--- config.mk ---
export PLATFORM = asap7
export DESIGN_NAME = midi_preset_bank
export DESIGN_NICKNAME = d
export VERILOG_FILES = /design/src/rtl/midi_preset_bank.sv
export SDC_FILE = /design/constraint.sdc
export NUM_CORES = 1
export LEC_CHECK = 0
export BUFFER_PORTS_ARGS = -buffer_cell BUFx2_ASAP7_75t_R
export CORE_ASPECT_RATIO = 1.5
export CORE_MARGIN = 1
export CORE_UTILIZATION = 61
export CORNER = TC
export DETAILED_ROUTE_END_ITERATION = 8
export GPL_ROUTABILITY_DRIVEN = 0
export GPL_TIMING_DRIVEN = 0
export HOLD_SLACK_MARGIN = 2.0
export PLACE_DENSITY = 0.9
export SLEW_MARGIN = 20
export SYNTH_ARGS = -nofsm -noshare
export SYNTH_HDL_FRONTEND = slang
export SYNTH_SLANG_ARGS = --single-unit
--- constraint.sdc ---
# times in ps, capacitances in fF
create_clock -name clk -period 527 [get_ports clk]
set_clock_uncertainty 15 [all_clocks]
set_input_delay 158.1 -clock clk [delete_from_list [all_inputs] [get_ports clk]]
set_output_delay 158.1 -clock clk [all_outputs]
set_load 1 [all_outputs]
--- src/rtl/midi_preset_bank.sv ---
// midi_preset_bank: N-slot MIDI preset store, loaded from SPI flash after reset, with learn/recall.
// Optional feature macro: CHANNEL_OVERRIDE_EN (adds channel_i, replaces the recalled status low nibble).
module midi_preset_bank #(
  parameter int unsigned BUTTONS_CNT = 4,
  parameter logic [23:0] BASE_ADDR   = 24'h1ffd80,
  parameter int unsigned MAX_RETRY   = 3,
  parameter int unsigned ACK_TIMEOUT = 4096
) (
  input  logic                   clk,
  input  logic                   rst,
  input  logic [3:0]             btn_index,
  input  logic                   btn_valid,
  input  logic                   save_mode,
  input  logic                   midi_in_valid,
  input  logic [7:0]             status_in,
  input  logic [7:0]             data1_in,
  input  logic [7:0]             data2_in,
  input  logic [1:0]             bytes_cnt_in,
`ifdef CHANNEL_OVERRIDE_EN
  input  logic [3:0]             channel_i,
`endif
  output logic [23:0]            spi_adr_o,
  output logic                   spi_we_o,
  output logic                   spi_stb_o,
  input  logic [31:0]            spi_dat_i,
  input  logic                   spi_ack_i,
  input  logic                   spi_rty_i,
  input  logic                   cmd_busy_i,
  output logic [7:0]             status,
  output logic [7:0]             data1,
  output logic [7:0]             data2,
  output logic [7:0]             cmd_bits_cnt,
  output logic                   cmd_trigger_out,
  output logic [BUTTONS_CNT-1:0] slot_valid,
  output logic                   load_done,
  output logic                   load_fail
);

  localparam int unsigned TW        = $clog2(ACK_TIMEOUT + 1);
  localparam int unsigned RW        = $clog2(MAX_RETRY + 2);
  localparam logic [TW-1:0] TMO_LAST  = TW'(ACK_TIMEOUT - 1);
  localparam logic [RW-1:0] RETRY_MAX = RW'(MAX_RETRY);
  localparam logic [3:0]    SLOT_LAST = 4'(BUTTONS_CNT - 1);

  typedef enum logic [1:0] {S_LOAD_REQ, S_LOAD_WAIT, S_LOAD_GAP, S_IDLE} state_t;

  state_t                 r_state;
  logic [3:0]             r_slot;
  logic [RW-1:0]          r_retry;
  logic [TW-1:0]          r_tmo;
  logic                   r_advance;
  logic [31:0]            r_mem [BUTTONS_CNT];
  logic                   r_pend;
  logic [31:0]            r_pend_word;
  logic                   r_q_vld;
  logic [BUTTONS_CNT-1:0] r_q_1h;

  logic [BUTTONS_CNT-1:0] w_btn_1h;
  logic [31:0]            w_btn_word;
  logic [31:0]            w_q_word;
  logic [31:0]            w_in_word;
  logic [31:0]            w_learn_word;
  logic [31:0]            w_out_word;
  logic [7:0]             w_out_status;
  logic                   w_idle;
  logic                   w_btn_in;
  logic                   w_learn;
  logic                   w_recall;
  logic                   w_q_issue;
  logic                   w_now;
  logic                   w_word_ok;
  logic                   w_tmo;
  logic [RW-1:0]          w_retry_inc;
  logic [23:0]            w_load_adr;

  assign spi_we_o = 1'b0;

  // Button index decoded one-hot so slot lookups never index past BUTTONS_CNT.
  always_comb begin
    w_btn_1h   = '0;
    w_btn_word = '0;
    w_q_word   = '0;
    for (int unsigned i = 0; i < BUTTONS_CNT; i++) begin
      if (btn_index == 4'(i + 1)) begin
        w_btn_1h[i] = 1'b1;
        w_btn_word  = r_mem[i];
      end
      if (r_q_1h[i]) w_q_word = r_mem[i];
    end
  end

  assign w_in_word    = {status_in, data1_in, data2_in, 8'(bytes_cnt_in) * 8'd10};
  assign w_learn_word = midi_in_valid ? w_in_word : r_pend_word;
  assign w_idle       = (r_state == S_IDLE);
  assign w_btn_in     = |w_btn_1h;
  assign w_learn      = w_idle && btn_valid && save_mode && w_btn_in && (midi_in_valid || r_pend);
  assign w_recall     = w_idle && btn_valid && !save_mode && |(w_btn_1h & slot_valid);
  assign w_q_issue    = w_idle && r_q_vld && !cmd_busy_i;
  assign w_now        = w_recall && !cmd_busy_i && !w_q_issue;
  assign w_out_word   = w_q_issue ? w_q_word : w_btn_word;
`ifdef CHANNEL_OVERRIDE_EN
  assign w_out_status = {w_out_word[31:28], channel_i};
`else
  assign w_out_status = w_out_word[31:24];
`endif
  assign w_word_ok    = spi_dat_i[31] &&
                        (spi_dat_i[7:0] == 8'd10 || spi_dat_i[7:0] == 8'd20 || spi_dat_i[7:0] == 8'd30);
  assign w_tmo        = (r_tmo == TMO_LAST);
  assign w_retry_inc  = r_retry + RW'(1);
  assign w_load_adr   = BASE_ADDR + {18'd0, r_slot, 2'b00};

  always_ff @(posedge clk) begin
    if (rst) begin
      r_state         <= S_LOAD_REQ;
      r_slot          <= '0;
      r_retry         <= '0;
      r_tmo           <= '0;
      r_advance       <= 1'b0;
      r_pend          <= 1'b0;
      r_pend_word     <= '0;
      r_q_vld         <= 1'b0;
      r_q_1h          <= '0;
      spi_adr_o       <= '0;
      spi_stb_o       <= 1'b0;
      status          <= '0;
      data1           <= '0;
      data2           <= '0;
      cmd_bits_cnt    <= '0;
      cmd_trigger_out <= 1'b0;
      slot_valid      <= '0;
      load_done       <= 1'b0;
      load_fail       <= 1'b0;
    end else begin
      cmd_trigger_out <= 1'b0;
      if (w_learn) begin
        r_pend <= 1'b0;
      end else if (midi_in_valid) begin
        r_pend      <= 1'b1;
        r_pend_word <= w_in_word;
      end

      case (r_state)
        S_LOAD_REQ: begin
          spi_stb_o <= 1'b1;
          spi_adr_o <= w_load_adr;
          r_tmo     <= '0;
          r_state   <= S_LOAD_WAIT;
        end
        S_LOAD_WAIT: begin
          if (spi_ack_i) begin
            spi_stb_o <= 1'b0;
            for (int unsigned i = 0; i < BUTTONS_CNT; i++) begin
              if (r_slot == 4'(i)) begin
                r_mem[i]      <= spi_dat_i;
                slot_valid[i] <= w_word_ok;
              end
            end
            r_advance <= 1'b1;
            r_state   <= S_LOAD_GAP;
          end else if (spi_rty_i || w_tmo) begin
            spi_stb_o <= 1'b0;
            if (w_retry_inc <= RETRY_MAX) begin
              r_retry   <= w_retry_inc;
              r_advance <= 1'b0;
            end else begin
              load_fail <= 1'b1;
              r_advance <= 1'b1;
            end
            r_state <= S_LOAD_GAP;
          end else begin
            r_tmo <= r_tmo + TW'(1);
          end
        end
        S_LOAD_GAP: begin
          if (!spi_ack_i && !spi_rty_i) begin
            if (r_advance) begin
              r_retry <= '0;
              if (r_slot == SLOT_LAST) begin
                load_done <= 1'b1;
                r_state   <= S_IDLE;
              end else begin
                r_slot  <= r_slot + 4'd1;
                r_state <= S_LOAD_REQ;
              end
            end else begin
              r_state <= S_LOAD_REQ;
            end
          end
        end
        S_IDLE: begin
          if (w_learn) begin
            for (int unsigned i = 0; i < BUTTONS_CNT; i++) begin
              if (w_btn_1h[i]) begin
                r_mem[i]      <= w_learn_word;
                slot_valid[i] <= 1'b1;
              end
            end
          end
          if (w_q_issue || w_now) begin
            status          <= w_out_status;
            data1           <= w_out_word[23:16];
            data2           <= w_out_word[15:8];
            cmd_bits_cnt    <= w_out_word[7:0];
            cmd_trigger_out <= 1'b1;
          end
          // A press that cannot go out this cycle (busy, or queue draining) parks in the queue.
          if (w_recall && (cmd_busy_i || w_q_issue)) begin
            r_q_vld <= 1'b1;
            r_q_1h  <= w_btn_1h;
          end else if (w_q_issue) begin
            r_q_vld <= 1'b0;
          end
        end
        default: r_state <= S_LOAD_REQ;
      endcase
    end
  end

endmodule

Word level (Yosys, flattened, before mapping)
Memories as Yosys holds them, arrays and structs flattened.
Index checks and enable logic that the tools add are counted.
Cells by class
  add/sub/neg operators: 4
  multipliers: 1
  div/mod/pow operators: 0
  order comparisons: 1
  equal/unequal tests: 31
  shift-type cells: 0
  multiplexer cells: 102
  bitwise operators: 9
  reductions and logical operators: 54
Operator list (number)
  32-bit 2-to-1 mux: 17
  32-bit OR reduction: 3
  1-bit 2-to-1 mux: 63
  2-bit != test, second input constant: 15
  13-bit 2-to-1 mux: 2
  13-bit one-hot mux with 2 select lines: 1
  21-bit by 6-bit adder with 22-bit output, first input constant: 1
  5-bit AND reduction: 4
  4-bit by 2-bit == test with 1-bit output, second input constant: 4
  8-bit by 5-bit == test with 1-bit output, second input constant: 2
  2-bit 2-to-1 mux: 8
  3-bit 2-to-1 mux: 5
  13-bit by 1-bit adder with 13-bit output, second input constant: 1
  13-bit by 12-bit == test with 1-bit output, second input constant: 1
  1-bit logical AND: 13
  4-bit AND reduction: 3
  2-bit AND reduction: 5
  2-bit nonzero test: 5
  4-bit by 1-bit == test with 1-bit output, second input constant: 2
  8-bit by 4-bit == test with 1-bit output, second input constant: 1
  4-bit 2-to-1 mux: 2
  4-bit one-hot mux with 2 select lines: 1
  4-bit OR reduction: 2
  1-bit logical OR: 6
  other kinds (22): 35
Storage, ports and cells
  register bits: 125
  latch bits: 0
  memory bits (writable): 128
  memory bits (read-only): 0
  input bits: 70
  output and inout port bits: 65
  logic and storage cells: 225
  memories kept: 1
Memory list
  r_mem: words 4, width 32, read ports 4, clocked after memory_dff 0, write ports 1, line 52  | logic [31:0] r_mem [BUTTONS_CNT];

Depth between registers and ports, before layout
Gate-level depths: netlist of the first run.
  word-level depth: 14
  mapped depth: 11
  gate-level depth less buffers: 7

Least setup slack after synthesis of the first run
OpenSTA, ideal clock, no wires.
  path type: input to register
  start point: input btn_index[2]
  end point: memory r_mem[1][16]
  setup time: 20.1 ps
  arrival: 421.4 ps
  data required time: 491.9 ps
  setup slack: 70.5 ps
  stages on the path: 11
  buffers on the path: 5
  cells stage by stage: BUFx6f > OA21x2 > OR3x1 > OR3x1 > BUFx6f > OA33x2 > BUFx6f > BUFx12f > BUFx12f > NAND2x1 > AND3x2
On the way
  word-level cells in the longest chain between the ends: 14
  elaborated cells on any way between the ends: 51
  those cells by class: eq/ne: 4; mux: 37; bitwise: 4; reduce/logical: 6
Ends and longest elaborated chain
  start: declaration: line 11  | input logic [3:0] btn_index,
  4-bit by 1-bit == test with 1-bit output (tied with other cells): line 84  | if (btn_index == 4'(i + 1)) begin
  1-bit 2-to-1 mux: line 84
  4-bit OR reduction: line 95  | assign w_btn_in = |w_btn_1h;
  1-bit logical AND (2 in a row): line 96  | assign w_learn = w_idle && btn_valid && save_mode && w_btn_in && (midi_in_valid || r_pend);
  1-bit 2-to-1 mux: line 191  | if (w_learn) begin
  1-bit 2-to-1 mux: line 142  | case (r_state)
  1-bit 2-to-1 mux: line 113  | if (rst) begin
  1-bit 2-to-1 mux (implied by the code): line 194  | r_mem[i] <= w_learn_word;
  1-bit bitwise OR (no line)
  32-bit OR reduction (no line)
  32-bit 2-to-1 mux (no line) (tied with other cells) (3 in a row)
  end: declaration: line 52
Several ways; a longest one is shown, not always the timed one.

Worst setup path after layout of the first run
  start point: input btn_index[0]
  end point: register data1[7]
On the way
  word-level cells in the longest chain between the ends: 9
  elaborated cells on any way between the ends: 20
  those cells by class: eq/ne: 4; mux: 9; bitwise: 1; reduce/logical: 6
Ends and longest elaborated chain
  4-bit by 1-bit == test with 1-bit output (tied with other cells): line 84
  1-bit 2-to-1 mux: line 84
  4-bit bitwise AND: line 97  | assign w_recall = w_idle && btn_valid && !save_mode && |(w_btn_1h & slot_valid);
  4-bit OR reduction: line 97
  1-bit logical AND: line 97
  1-bit logical AND (2 in a row): line 99  | assign w_now = w_recall && !cmd_busy_i && !w_q_issue;
  1-bit logical OR: line 199  | if (w_q_issue || w_now) begin
  2-bit AND reduction (no line)
  end signal: assignment: line 201  | data1 <= w_out_word[23:16];
  end: declaration: line 30  | output logic [7:0] data1,
Several ways; a longest one is shown, not always the timed one.
A chain may end at the register's enable or synchronous reset.

==> results, run 1 <==
- The flow ran to the end, and the final reports show no timing, DRC or antenna violations.
- The fraction of final layout cells with drive strength greater than 1 is 41.9%.
- The slowest stage of the critical path belongs to the cell OR4x1_ASAP7_75t_R.
- The net switching component of the power is around 0.32 mW.
- Internal power comes to 0.887 mW.
- The launching element type of the critical path is an input port.
- The synthesized design contains ~230 register bits.
- The slack of the worst reg-to-reg path is ~130 ps.
- Counting distinct cell types in the post-synthesis netlist gives 42.
- After detailed routing, the total wire length is between 5 and 6 mm.
- The most used flip-flop cell after synthesis is DFFHQNx1_ASAP7_75t_R.
- Of the total power, the share spent switching nets is between 20% and 30%.
- Measured along the x axis, the die boundary spans approximately 17 um.
- For this configuration, the core starts out at a cell density of about three fifths.
- The portion of the clock cycle consumed by the worst path in the final layout is between 80 and 90%.
- The worst-case IR drop observed on VDD is just over 3 mV.
- The number of nets in the final layout is around 1700.
- The fmax is between 2 and 2.5 GHz.
- The first-pass iteration count of the detailed router is 4.
- The violation count after the first detailed-route iteration is 494.
- The number of cells on the worst reg-to-reg path is 8.
- Counting every sink on the clock net gives between 200 and 250.
- Counting I/O delays and the setup requirement, the final critical path takes around 450 ps.
- The count of placed standard cells including taps is 1813.
- The fraction of power consumed by sequential logic is a little over half.
- The final antenna-violating net count is 0.
- After routing the design area is between 200 and 250 um^2.
- The total placed instance area is about 220 um^2.
- The worst hold-check path type is reg2reg.
- At the pin with the least slew margin, the transition time is 113 ps.
- Detailed routing inserted a total of between 15000 and 20000 vias.
- Counting the buffers created by CTS gives 13.
- The deepest level of the CTS H-tree is 1.
- The end of the critical path is data1[7].
- The kind of cell with the highest combined delay along the critical path is compound AO/OA/AOI/OAI gates.
- Setup violations remaining at the end of the flow were counted as 0.
- The count of standard-cell rows is 82.
- The die is between 20 and 25 um tall.
- The maximum net fanout on the critical path is 10.
- For this run the aggregate overflow at the end of global routing stands at 0.
- The number of hold violations in the final report came to 0.
- The average instance area after synthesis is roughly 0.13 um^2.
- The CTS tree is done.
- The antenna diode instance count is 0.
- In the post-synthesis netlist, the biggest area contributors are DFFHQNx1_ASAP7_75t_R (33%), AO31x2_ASAP7_75t_R (6.4%), NOR2x1_ASAP7_75t_R (5.5%).
- For this run, the number of Yosys warnings is 1.
- The final routed DRC violation total is 0.
- The synthesized netlist occupies a cell area of roughly 200 um^2.
- The delay of the slowest critical-path stage is between 60 and 70 ps.
- The kind of critical path is in2reg.
- STA puts the critical path data arrival time at around 500 ps.
- Final hold analysis gives a worst-case slack of between 30 and 40 ps.
- The routed wirelength normalized by instance count is 2.99 um.
- The signal on the critical path passes through BUFx2 -> INVx1 -> OR4x1 -> OA22x2 -> AOI211x1 -> OAI21x1 -> INVx2 -> BUFx3 -> AO22x2.
- Summed over all nets, the half-perimeter wirelength after detailed placement is between 4 and 5 mm.
- Entering global routing, the biggest net connects 27 pins.
- Clock-pin slew was measured on the worst setup and hold paths at around 17 ps.
- In the post-synthesis netlist, the cell with the most instances is DFFHQNx1_ASAP7_75t_R.
- The count of input and output buffers is between 100 and 150.
- The cell depth of the worst setup path is 9.
- Tracing the worst setup path back leads to its startpoint at btn_index[0].
- The post-cts gate resize count is 0.
- Headroom to the max-slew limit came out at approximately 65%.
- The clock tree root buffer cell is BUFx8_ASAP7_75t_R.
- Relative to the synthesized area, the layout overhead comes to 9.23%.
- Counting instances in the post-synthesis netlist gives the leading cell types as DFFHQNx1_ASAP7_75t_R (234), BUFx2_ASAP7_75t_R (129), NOR2x1_ASAP7_75t_R (128), OR3x1_ASAP7_75t_R (109), AO21x1_ASAP7_75t_R (101).
- The cell count after synthesis came out at roughly 1500.
- Setup repair after global routing left no endpoint under its margin.
- The first global-routing pass estimated approximately 8 mm of wire.
- The area enclosed by the die boundary is 413 um^2.
- The placeable core region is approximately 330 um^2.
- The design draws approximately 1.2 mW.
- The part of the power in combinational logic is between 15 and 20%.
- Once layout is complete, the cells apart from fillers number roughly 1800.
- The proportion of register bits with asynchronous set or reset after synthesis is 0%.
- The buffer levels on the longest clock path is 3.
- The startpoint of the lowest-slack register-to-register path is r_state[0].
- between 100 and 150 I/O pins were placed.
- Data on the critical path is required at its endpoint by 580 ps.
- The number of buffers and inverters on the critical path is 4.
- The number of hold buffers added after CTS was 0.
- The area share of the leading cell type in the synthesized netlist is around a third.
- The tool flagged a number of max-cap violations equal to 0.
- The synthesized design spends more area on one cell type than any other, namely DFFHQNx1_ASAP7_75t_R.
- Sequential elements use between 30% and 40% of the synthesized area.
- In this run the power density over the cells is roughly 5400 mW/mm^2.
- The worst setup path is captured at a flop.
- The number of global-route vias before repair is between 10000 and 15000.
- The share of power burned in the clock network is between 30 and 40%.
- The global-route usage over all layers is between 15 and 20%.
- For this run, the share of the core covered by cells in the final layout is between 60% and 70%.
- In the routed layout, each cell is associated on average with a via count of 8.67.
- The insertion delay of the later-clocked pin in the worst-skew pair is ~84 ps.
- The count of pins over their slew limit was 0.
- For this design the static power due to leakage is ~210 nW.
- The endpoint of the lowest-slack register-to-register path is r_mem[1][7].
- Buffers added to address setup during post-CTS repair amount to 0.
-- per-stage QoR --
step / worst slack, ps / setup TNS (ps)
6_report: 74.2 / 0
5_1_grt: 73.6 / 0
4_1_cts: 85.1 / 0
3_5_place_dp: -3.44 / -19.7
3_3_place_gp: 0.942 / 0
2_1_floorplan: 70.5 / 0
-- layout by cell type (no fill, tap or decap), drive strengths merged --
cell | synthesis | layout
AND2 | 55 | 55
AND3 | 41 | 41
AND4 | 9 | 9
AND5 | 2 | 2
AO21 | 101 | 101
AO211 | 29 | 29
AO22 | 15 | 15
AO221 | 6 | 6
AO31 | 56 | 56
AO32 | 6 | 6
AOI21 | 46 | 46
AOI211 | 5 | 5
AOI221 | 2 | 2
BUF | 158 | 296
DFFHQN | 234 | 234
INV | 88 | 92
NAND2 | 95 | 95
NAND3 | 1 | 1
NOR2 | 128 | 128
NOR3 | 4 | 4
OA21 | 80 | 80
OA211 | 95 | 95
OA22 | 1 | 1
OA222 | 32 | 32
OA31 | 8 | 8
OA33 | 1 | 1
OAI21 | 17 | 17
OAI22 | 35 | 35
OR2 | 8 | 8
OR3 | 109 | 109
OR4 | 45 | 45
OR5 | 3 | 3
TIELO | 1 | 8
XNOR2 | 4 | 4
-- kinds of logic after synthesis --
family / Yosys count / share of synthesized area, %
AOI/OAI and AO/OA: 535 / 35.7
xor gates and xnor gates: 4 / 0.314
buffers and inverters: 246 / 8.21
DFF: 234 / 33.4
other: 1 / 0.0214
and+or+nand+nor: 500 / 22.3
-- metal layers --
layer	global-route usage [%]	up-vias	wire length, um
M7	0.218	-	9
M6	0.0153	4	8
M5	6.30	6	353
M4	3.80	301	759
M3	34.7	1504	2810
M2	30.2	8305	1530
M1	-	5779	-
-- worst reg2reg max path, delay by kind of cell (launching register included) --
| family | cells | stage delay, ps |
|---|---|---|
| AO/OA/AOI/OAI | 2 | 59 |
| buffers and inverters | 3 | 119 |
| flip-flops | 1 | 60 |
| AND/OR/NAND/NOR | 3 | 132 |
-- cell type report --
type                            count  area [um^2]
Multi-Input combinational cell   1039          119
Clock buffer                       16         4.49
Fill cell                        1602          107
Tie cell                            8        0.350
Inverter                           88         3.86
Buffer                            158         12.9
Timing Repair Buffer              122         8.89
Sequential cell                   234         68.2
Clock inverter                      4        0.365
Tap cell                          164         4.78
-- registers in the layout, indices dropped and copies added, names as in the netlist, 4 cells and up --
signal / cells
cmd_bits_cnt: 8
data1: 8
data2: 8
r_mem: 128
r_pend_word: 32
r_q_1h: 4
r_slot: 4
r_tmo: 13
slot_valid: 4
spi_adr_o: 5
status: 8
-- power groups by stage --
stage	clock network, mW	logic [mW]	registers [mW]
after floorplan	0	0.161	0.652
after global placement	0	0.193	0.659
after detailed placement	0	0.197	0.660
after CTS	0.367	0.198	0.643
after global routing	0.380	0.207	0.644
final	0.369	0.200	0.643
-- how the worst min path moves through the flow --
stage          slack [ps]               to             from  cells after the start
3_5_place_dp           37  cmd_bits_cnt[6]  cmd_bits_cnt[6]                      1
4_1_cts                37  cmd_bits_cnt[6]  cmd_bits_cnt[6]                      1
3_3_place_gp           37  cmd_bits_cnt[3]  cmd_bits_cnt[3]                      1
6_report               37         data1[5]         data1[5]                      1
5_1_grt                38  cmd_bits_cnt[3]  cmd_bits_cnt[3]                      1
2_1_floorplan          36  cmd_bits_cnt[3]  cmd_bits_cnt[3]                      1
No activity file was read; power rests on OpenSTA's default activity.
==> run 2: changes to the inputs <==
--- a/config.mk
+++ b/config.mk
@@ -15,6 +15,7 @@
 export GPL_TIMING_DRIVEN = 0
 export HOLD_SLACK_MARGIN = 2.0
 export PLACE_DENSITY = 0.9
+export RECOVER_POWER = 50
 export SLEW_MARGIN = 20
 export SYNTH_ARGS = -nofsm -noshare
 export SYNTH_HDL_FRONTEND = slang
==> run 2 against run 1 <==
Core utilization is 0.071 points lower. Via count is 0.22% higher. First-iteration DRC count is 3.2% higher. Combinational power hardly changed. Cell area is 0.10% lower. Worst hold slack hardly changed. Sequential power hardly changed. Flip-flop and latch count stayed put. Power hardly changed. Clock power hardly changed. Critical path type unchanged. Critical endpoint unchanged.
==> results, run 2 (synthesis results as in run 1) <==
- The tree is rooted in a BUFx8_ASAP7_75t_R.
- The required time of the worst setup path is 580 ps (about the same).
- In this run the worst hold path is classified as reg2reg.
- The final standard cell utilization of the core is 67.5% (-0.071 points).
- The routed via count divided by cell count is 8.69 (+0.22%).
- The worst hold path depth is 1 (unchanged).
- The number of global-route vias before repair is 14900 (unchanged).
- The flip-flop count of the largest register after layout is 128 (unchanged).
- The number of sinks on the clock net is 234 (unchanged).
- The insertion delay of the later-clocked pin in the worst-skew pair is 84 ps (about the same).
- The CTS buffer count is 13 (unchanged).
- The slew at the pin closest to its max-slew limit came to 113 ps (-0.0228 ps).
- The initial cell density of the core is 61.9% (unchanged).
- The routed wirelength normalized by instance count is 2.99 um (unchanged).
- The placeable core region was 330 um^2 (unchanged).
- The slack of the worst reg-to-reg path came to 112 ps (-18 ps).
- The count of fill cells added during filler insertion is 1602 (unchanged).
- The signal arrival time at the worst endpoint is 505 ps (about the same).
- The areal power density over the cells was 5440 mW/mm^2 (about the same).
- The number of cells in the finished layout apart from fillers is 1833 (unchanged).
- The count of pins over their slew limit is 0 (unchanged).
- The post-detailed-routing wire length is 5.47 mm (unchanged).
- The fmax is 2.21 GHz (+0.24%).
- The count of standard-cell rows came to 82 (unchanged).
- The top register by number of flip-flops is r_mem.
- The largest registers in the layout are r_mem (128), r_pend_word (32), r_tmo (13).
- The first-pass iteration count of the detailed router is 4 (unchanged).
- The headroom to the max-slew limit was 64.6% (about the same).
- The buffer levels on the longest clock path was 3 (unchanged).
- The multi-input gate area in the final layout was 119 um^2 (-0.11%).
- The y dimension of the die is 24.4 um (unchanged).
- The quantity of hold-fixing buffers added after cts is 0 (unchanged).
- The worst hold path terminates at data1[5].
- The total placed instance area is 218 um^2 (unchanged).
- The residual overflow from global routing came to 0 (unchanged).
- The global-route wire length before repair came to 8.03 mm (unchanged).
- The worst setup path is captured at a flop.
- The count of input and output buffers is 122 (unchanged).
- The count of placed standard cells including taps came to 1813 (unchanged).
- The area growth from synthesis to layout is 9.11%.
- The worst hold path begins at data1[5].
- The run finished with clean final reports.
- The chip width is 16.9 um (unchanged).
- The final routed DRC violation total is 0 (unchanged).
- The global-route usage over all layers is 15.5% (unchanged).
- The startpoint of the lowest-slack register-to-register path is r_slot[3].
- The area of all sequential standard cells is 68.2 um^2 (unchanged).
- The violation count after the first detailed-route iteration is 510 (+3.2%).
- In the layout the commonest cells are BUFx2_ASAP7_75t_R (254), DFFHQNx1_ASAP7_75t_R (234), NOR2x1_ASAP7_75t_R (128).
- The final critical delay including setup and external delays is 452 ps (-1.11 ps).
- The setup fix buffers added after clock tree synthesis is 0 (unchanged).
- Setup repair after global routing left no endpoint under its margin.
- The worst-case vdd ir drop came to 3.08 mV (about the same).
- The standby leakage power was 214 nW (-0.19%).
- The fraction of final layout cells with drive strength greater than 1 is 41.9% (-0.060 points).
- The library cell used most frequently in the layout, excluding fill and tap cells, is BUFx2_ASAP7_75t_R.
- The number of nets in the final layout is 1734 (unchanged).
- The count of maximum capacitance violations is 0 (unchanged).
- In this run the critical register-to-register path is captured at r_mem[1][7].
- The area enclosed by the die boundary is 413 um^2 (unchanged).
- The maximum net fanout on the critical path was 10 (unchanged).
- The detailed-placement wirelength estimate came to 4.29 mm (unchanged).
- The deepest level of the CTS H-tree was 1 (unchanged).
- The number of placed I/O pins is 135 (unchanged).
- The final design instance area without fill is 223 um^2 (-0.10%).
- The antenna diode instance count is 0 (unchanged).
- The post-cts gate resize count is 0 (unchanged).
- The clock input transition at the sequential cells of the worst setup and hold paths is 17 ps (about the same).
- The portion of the clock cycle consumed by the worst path in the final layout is 85.7% (-0.21 points).
- The via total after detailed routing is 15900 (+0.22%).
- The count of cells along the worst register-to-register path was 9 (+1).
- The count of final setup violators is 0 (unchanged).
- The launching element type of the critical path is an input port.
- The pin count of the biggest net entering global routing came to 27 (unchanged).
- The final antenna-violating net count came to 0 (unchanged).
- The setup path with the least slack is of type in2reg.
- The number of hold violations in the final report was 0 (unchanged).
- TritonCTS built the clock tree.
-- run 2: changes by cell type in the layout (fill, tap and decap cells not counted) --
cell,before,now
BUFx2_ASAP7_75t_R,251,254
BUFx3_ASAP7_75t_R,18,16
NOR3x1_ASAP7_75t_R,3,4
BUFx6f_ASAP7_75t_R,7,6
NOR3x2_ASAP7_75t_R,1,0
-- run 2: final cells by class --
type | count | area share [%]
multi-input combinational | 1039 | 53.4
sequential | 234 | 30.6
clock buffer | 16 | 2.02
timing repair buffer | 122 | 3.99
tie | 8 | 0.157
tap | 164 | 2.15
inverter | 88 | 1.73
clock inverter | 4 | 0.164
buffer | 158 | 5.75
-- run 2: through the flow --
step | setup WS (ps) | setup TNS, ps | hold slack, ps | total power [mW]
floorplan | 70.5 | 0 | 35.7 | 0.813
global route | 73.7 | 0 | 38.0 | 1.23
detailed placement | -3.44 | -19.7 | 37.5 | 0.857
CTS | 85.1 | 0 | 37.4 | 1.21
finish | 75.3 | 0 | 37.1 | 1.21
global placement | 0.942 | 0 | 37.4 | 0.852
-- run 2: how the worst max path moves through the flow --
stage / start / to / slack (ps) / cells after the start
floorplan: btn_index[2] / r_mem[1][16] / 70 / 11
global placement: btn_index[0] / status[0] / 0.9 / 9
detailed placement: btn_index[0] / status[1] / -3 / 9
CTS: btn_index[0] / data1[7] / 85 / 9
global route: btn_index[0] / data1[7] / 74 / 9
finish: btn_index[0] / data1[7] / 75 / 9
-- run 2: routing by layer --
layer	wire length, um	vias to the layer above	global-route usage [%]
M7	9	-	0.218
M6	4	6	0.0153
M5	355	9	6.30
M4	760	307	3.80
M3	2810	1496	34.7
M2	1530	8336	30.2
M1	-	5780	-
-- run 2: report_power, final --
group          internal (mW)  switching, mW  leakage (nW)
Sequential             0.595         0.0476          51.8
Clock                  0.185          0.184          7.43
Combinational          0.107         0.0928           155
-- run 2: worst max-delay path, stage by stage --
cell and delay [ps]:
BUFx2_ASAP7_75t_R 24, INVx1_ASAP7_75t_R 22, OR4x1_ASAP7_75t_R 70, OA22x2_ASAP7_75t_R 43
AOI211x1_ASAP7_75t_R 36, OAI21x1_ASAP7_75t_R 51, INVx2_ASAP7_75t_R 33, BUFx3_ASAP7_75t_R 34
AO22x2_ASAP7_75t_R 26
==> run 3: changes to the inputs <==
--- a/config.mk
+++ b/config.mk
@@ -5,6 +5,7 @@
 export SDC_FILE = /design/constraint.sdc
 export NUM_CORES = 1
 export LEC_CHECK = 0
+export ABC_AREA = 1
 export BUFFER_PORTS_ARGS = -buffer_cell BUFx2_ASAP7_75t_R
 export CORE_ASPECT_RATIO = 1.5
 export CORE_MARGIN = 1
==> run 3 against run 2 <==
First-iteration DRC count shrank 38%. Critical endpoint is now r_mem[0][4]. Fmax shrank 5.2%. Clock-buffer cell count grew 4. Via count shrank 3.6%. Highest routed layer is now M6. Largest power group unchanged. Global-route usage shrank 1.3 points. Synthesized area shrank 1.6%. Worst setup slack lost 25 ps.
==> results, run 3 <==
- The worst hold slack after final layout is 36.9 ps (-0.165 ps).
- The final standard cell utilization of the core is 67.3% (-0.18 points).
- The standby leakage power came to 216 nW (+0.76%).
- The count of yosys warnings during synthesis is 1 (unchanged).
- For this design, the slowest cell found on the critical path is NAND2x1_ASAP7_75t_R.
- After synthesis, the cell types taking the most area are DFFHQNx1_ASAP7_75t_R (34%), AOI21x1_ASAP7_75t_R (11%), OAI21x1_ASAP7_75t_R (8.2%).
- The global-route wire length before repair is 7.40 mm (-7.9%).
- The delay of the slowest critical-path stage is 67 ps (-3 ps).
- The number of standard cells after synthesis is 1629 (+7.2%).
- The min-delay analysis places its worst path in the category reg2reg.
- The residual overflow from global routing is 0 (unchanged).
- The CTS buffer count was 13 (unchanged).
- The number of sinks on the clock net was 234 (unchanged).
- The number of placed I/O pins is 135 (unchanged).
- The slew at the pin closest to its max-slew limit was 151 ps (+38.1 ps).
- Setup repair after global routing left no endpoint under its margin.
- The slack of the worst reg-to-reg path is 103 ps (-9 ps).
- The areal power density over the cells is 5820 mW/mm^2 (+7.0%).
- The multi-input gate area in the final layout is 114 um^2 (-4.1%).
- The count of maximum capacitance violations is 0 (unchanged).
- Counting flops per register, the top entry is r_mem.
- The pin count of the biggest net entering global routing came to 27 (unchanged).
- The via total after detailed routing was 15400 (-3.6%).
- The violation count after the first detailed-route iteration is 318 (-38%).
- The initial cell density of the core was 61.5% (-0.33 points).
- The post-cts gate resize count came to 0 (unchanged).
- The fraction of power spent switching nets was 28.8% (+2.0 points).
- The number of storage elements in the synthesis netlist is 234 (unchanged).
- The post-route setup TNS is 0 ps (unchanged).
- The placeable core region is 326 um^2 (-1.1%).
- The worst-case vdd ir drop came to 3.17 mV (+2.9%).
- The antenna diode instance count is 0 (unchanged).
- The detailed-placement wirelength estimate came to 3.82 mm (-11%).
- The count of pins over their slew limit is 0 (unchanged).
- The insertion delay of the later-clocked pin in the worst-skew pair is 81 ps (-3 ps).
- The final antenna-violating net count is 0 (unchanged).
- The worst setup path is launched from an input port.
- The count of input and output buffers is 125 (+2.5%).
- The part of the power in combinational logic is 19.4% (+2.9 points).
- By count the netlist is led by DFFHQNx1_ASAP7_75t_R (234), AOI21x1_ASAP7_75t_R (196), NOR2x1_ASAP7_75t_R (186), INVx1_ASAP7_75t_R (171), OAI21x1_ASAP7_75t_R (141).
- The endpoint identified for the worst register-to-register timing path is r_mem[0][4].
- The flip-flop count of the largest register after layout is 128 (unchanged).
- The library cell used most frequently in the layout, excluding fill and tap cells, is BUFx2_ASAP7_75t_R.
- The clock input transition at the sequential cells of the worst setup and hold paths came to 19 ps (+2 ps).
- The required time of the worst setup path is 577 ps (-3 ps).
- The count of fill cells added during filler insertion was 1712 (+6.9%).
- The proportion of register bits with asynchronous set or reset after synthesis is 0% (unchanged).
- The net switching component of the power was 0.368 mW (+13%).
- The count of cells along the worst register-to-register path was 9 (unchanged).
- The fraction of power consumed by sequential logic is 51.7% (-1.4 points).
- The signal on the critical path passes through BUFx2 -> INVx1 -> NOR2x1 -> NAND2x1 -> NAND2x1 -> NAND2x1 -> OAI21x1 -> BUFx2 -> OAI21x1 -> OAI21x1 -> AOI21x1.
- The area of all sequential standard cells is 68.2 um^2 (unchanged).
- The first-pass iteration count of the detailed router came to 6 (+2).
- The total power draw is 1.28 mW (+5.6%).
- The worst register-to-register path begins at r_state[0].
- The final routed DRC violation total is 0 (unchanged).
- The deepest level of the CTS H-tree is 1 (unchanged).
- The count of standard-cell rows is 82 (unchanged).
- TritonCTS built the clock tree.
- The worst hold path depth is 1 (unchanged).
- The post-detailed-routing wire length is 4.91 mm (-10%).
- The fmax is 2.10 GHz (-5.2%).
- The sequential share of the synthesized area is 34.0% (+0.55 points).
- The number of nets in the final layout came to 1846 (+6.5%).
- The post-synth design cell area is 201 um^2 (-1.6%).
- The maximum net fanout on the critical path is 10 (unchanged).
- The number of hold violations in the final report is 0 (unchanged).
- The routed wirelength normalized by instance count came to 2.53 um (-15%).
- The top cell types in the final layout, fill and taps aside, are BUFx2_ASAP7_75t_R (259), DFFHQNx1_ASAP7_75t_R (234), AOI21x1_ASAP7_75t_R (196).
- The area share of the leading cell type in the synthesized netlist came to 34.0% (+0.55 points).
- The most used flip-flop cell after synthesis is DFFHQNx1_ASAP7_75t_R.
- The portion of the clock cycle consumed by the worst path in the final layout was 90.4% (+4.7 points).
- The chip width came to 16.8 um (-0.72%).
- In this run the worst setup path terminates at r_mem[0][4].
- The largest registers in the layout are r_mem (128), r_pend_word (32), r_tmo (13).
- The final critical delay including setup and external delays is 476 ps (+24.6 ps).
- The signal arrival time at the worst endpoint is 526 ps (+21 ps).
- The fraction of final layout cells with drive strength greater than 1 is 29.4% (-12 points).
- The headroom to the max-slew limit is 52.7% (-12 points).
- The area enclosed by the die boundary is 407 um^2 (-1.5%).
- The most common cell in the synthesized netlist is DFFHQNx1_ASAP7_75t_R.
- The design internal power is 0.911 mW (+2.7%).
- The average instance area after synthesis is 0.123 um^2 (-8.2%).
- The global-route usage over all layers is 14.2% (-1.3 points).
- The critical path is of the in2reg type.
- The capturing element type of the critical path is a flop.
- The number of global-route vias before repair came to 14100 (-5.1%).
- The growth of design area from synthesis to finish is 9.42%.
- The y dimension of the die was 24.2 um (-0.75%).
- In this run the worst setup path begins at btn_index[2].
- The number of distinct library cells after synthesis came to 29 (-31%).
- The tree is rooted in a BUFx8_ASAP7_75t_R.
- The largest total area in the synthesized netlist belongs to DFFHQNx1_ASAP7_75t_R.
- The share of power burned in the clock network is 28.9% (-1.5 points).
- The quantity of hold-fixing buffers added after cts is 0 (unchanged).
- The routed via count divided by cell count is 7.90 (-9.1%).
- The buffer levels on the longest clock path came to 3 (unchanged).
- The flow ran to the end, and the final reports show no timing, DRC or antenna violations.
- The setup fix buffers added after clock tree synthesis is 0 (unchanged).
- The count of final setup violators is 0 (unchanged).
[run 3: cell types whose count changed after synthesis, sizes merged, moves of 60 or more]
| cell | before | now |
|---|---|---|
| AOI21 | 46 | 196 |
| OAI21 | 17 | 141 |
| INV | 88 | 175 |
| OR3 | 109 | 44 |
| NOR2 | 128 | 192 |
| OA211 | 95 | 35 |
[run 3: cells by family (layout without fill, tap and decap cells)]
group	after synthesis	after routing	share of synthesized area [%]
AOI/OAI and AO/OA	667	667	38.2
and+or+nand+nor	408	408	18.4
buffers and inverters	315	460	9.11
DFF	234	234	34.0
xor gates and xnor gates	4	4	0.319
other	1	8	0.0218
[run 3: metrics by stage]
| stage | cell area [um^2] | setup WS, ps | std cells |
|---|---|---|---|
| final | 220 | 50.7 | 1945 |
| after global routing | 220 | 55.8 | 1945 |
| after CTS | 220 | 83.7 | 1945 |
| after detailed placement | 215 | -3.63 | 1925 |
| after global placement | 215 | -1.40 | 1925 |
| after floorplan | 201 | 89.3 | 1636 |
[run 3: how the worst min path moves through the flow]
stage,end,startpoint,slack [ps]
floorplan,r_pend_word[11],r_pend_word[11],35
global placement,r_pend_word[11],r_pend_word[11],37
detailed placement,r_pend_word[17],r_pend_word[17],37
CTS,r_pend_word[17],r_pend_word[17],37
global route,r_pend_word[16],r_pend_word[16],38
finish,r_pend_word[16],r_pend_word[16],37
[run 3: power by group through the flow]
| stage | logic, mW | registers, mW | clock network, mW |
|---|---|---|---|
| after floorplan | 0.201 | 0.674 | 0 |
| after global placement | 0.240 | 0.678 | 0 |
| after detailed placement | 0.244 | 0.680 | 0 |
| after CTS | 0.246 | 0.663 | 0.368 |
| after global routing | 0.258 | 0.664 | 0.382 |
| final | 0.248 | 0.662 | 0.370 |
[run 3: layer usage]
metal  track usage [%]  wire [um]  up-vias
M1                   -          -     5781
M6                   0          3        0
M4                2.77        593      183
M5                3.63        185        2
M3                33.3       2660     1223
M7                   0          0        -
M2                28.4       1470     8176
[run 3: cell type report]
cell class | count | share of cell area [%]
inverter | 175 | 3.50
sequential | 234 | 31.1
clock buffer | 20 | 2.24
buffer | 140 | 4.81
multi-input combinational | 1079 | 51.9
timing repair buffer | 125 | 4.15
tie | 8 | 0.159
tap | 164 | 2.18
[run 3: critical path: cells and delay by family]
family / cells / cell delay, ps
AOI/OAI and AO/OA: 4 / 110
buffers and inverters: 3 / 86
and+or+nand+nor: 4 / 162
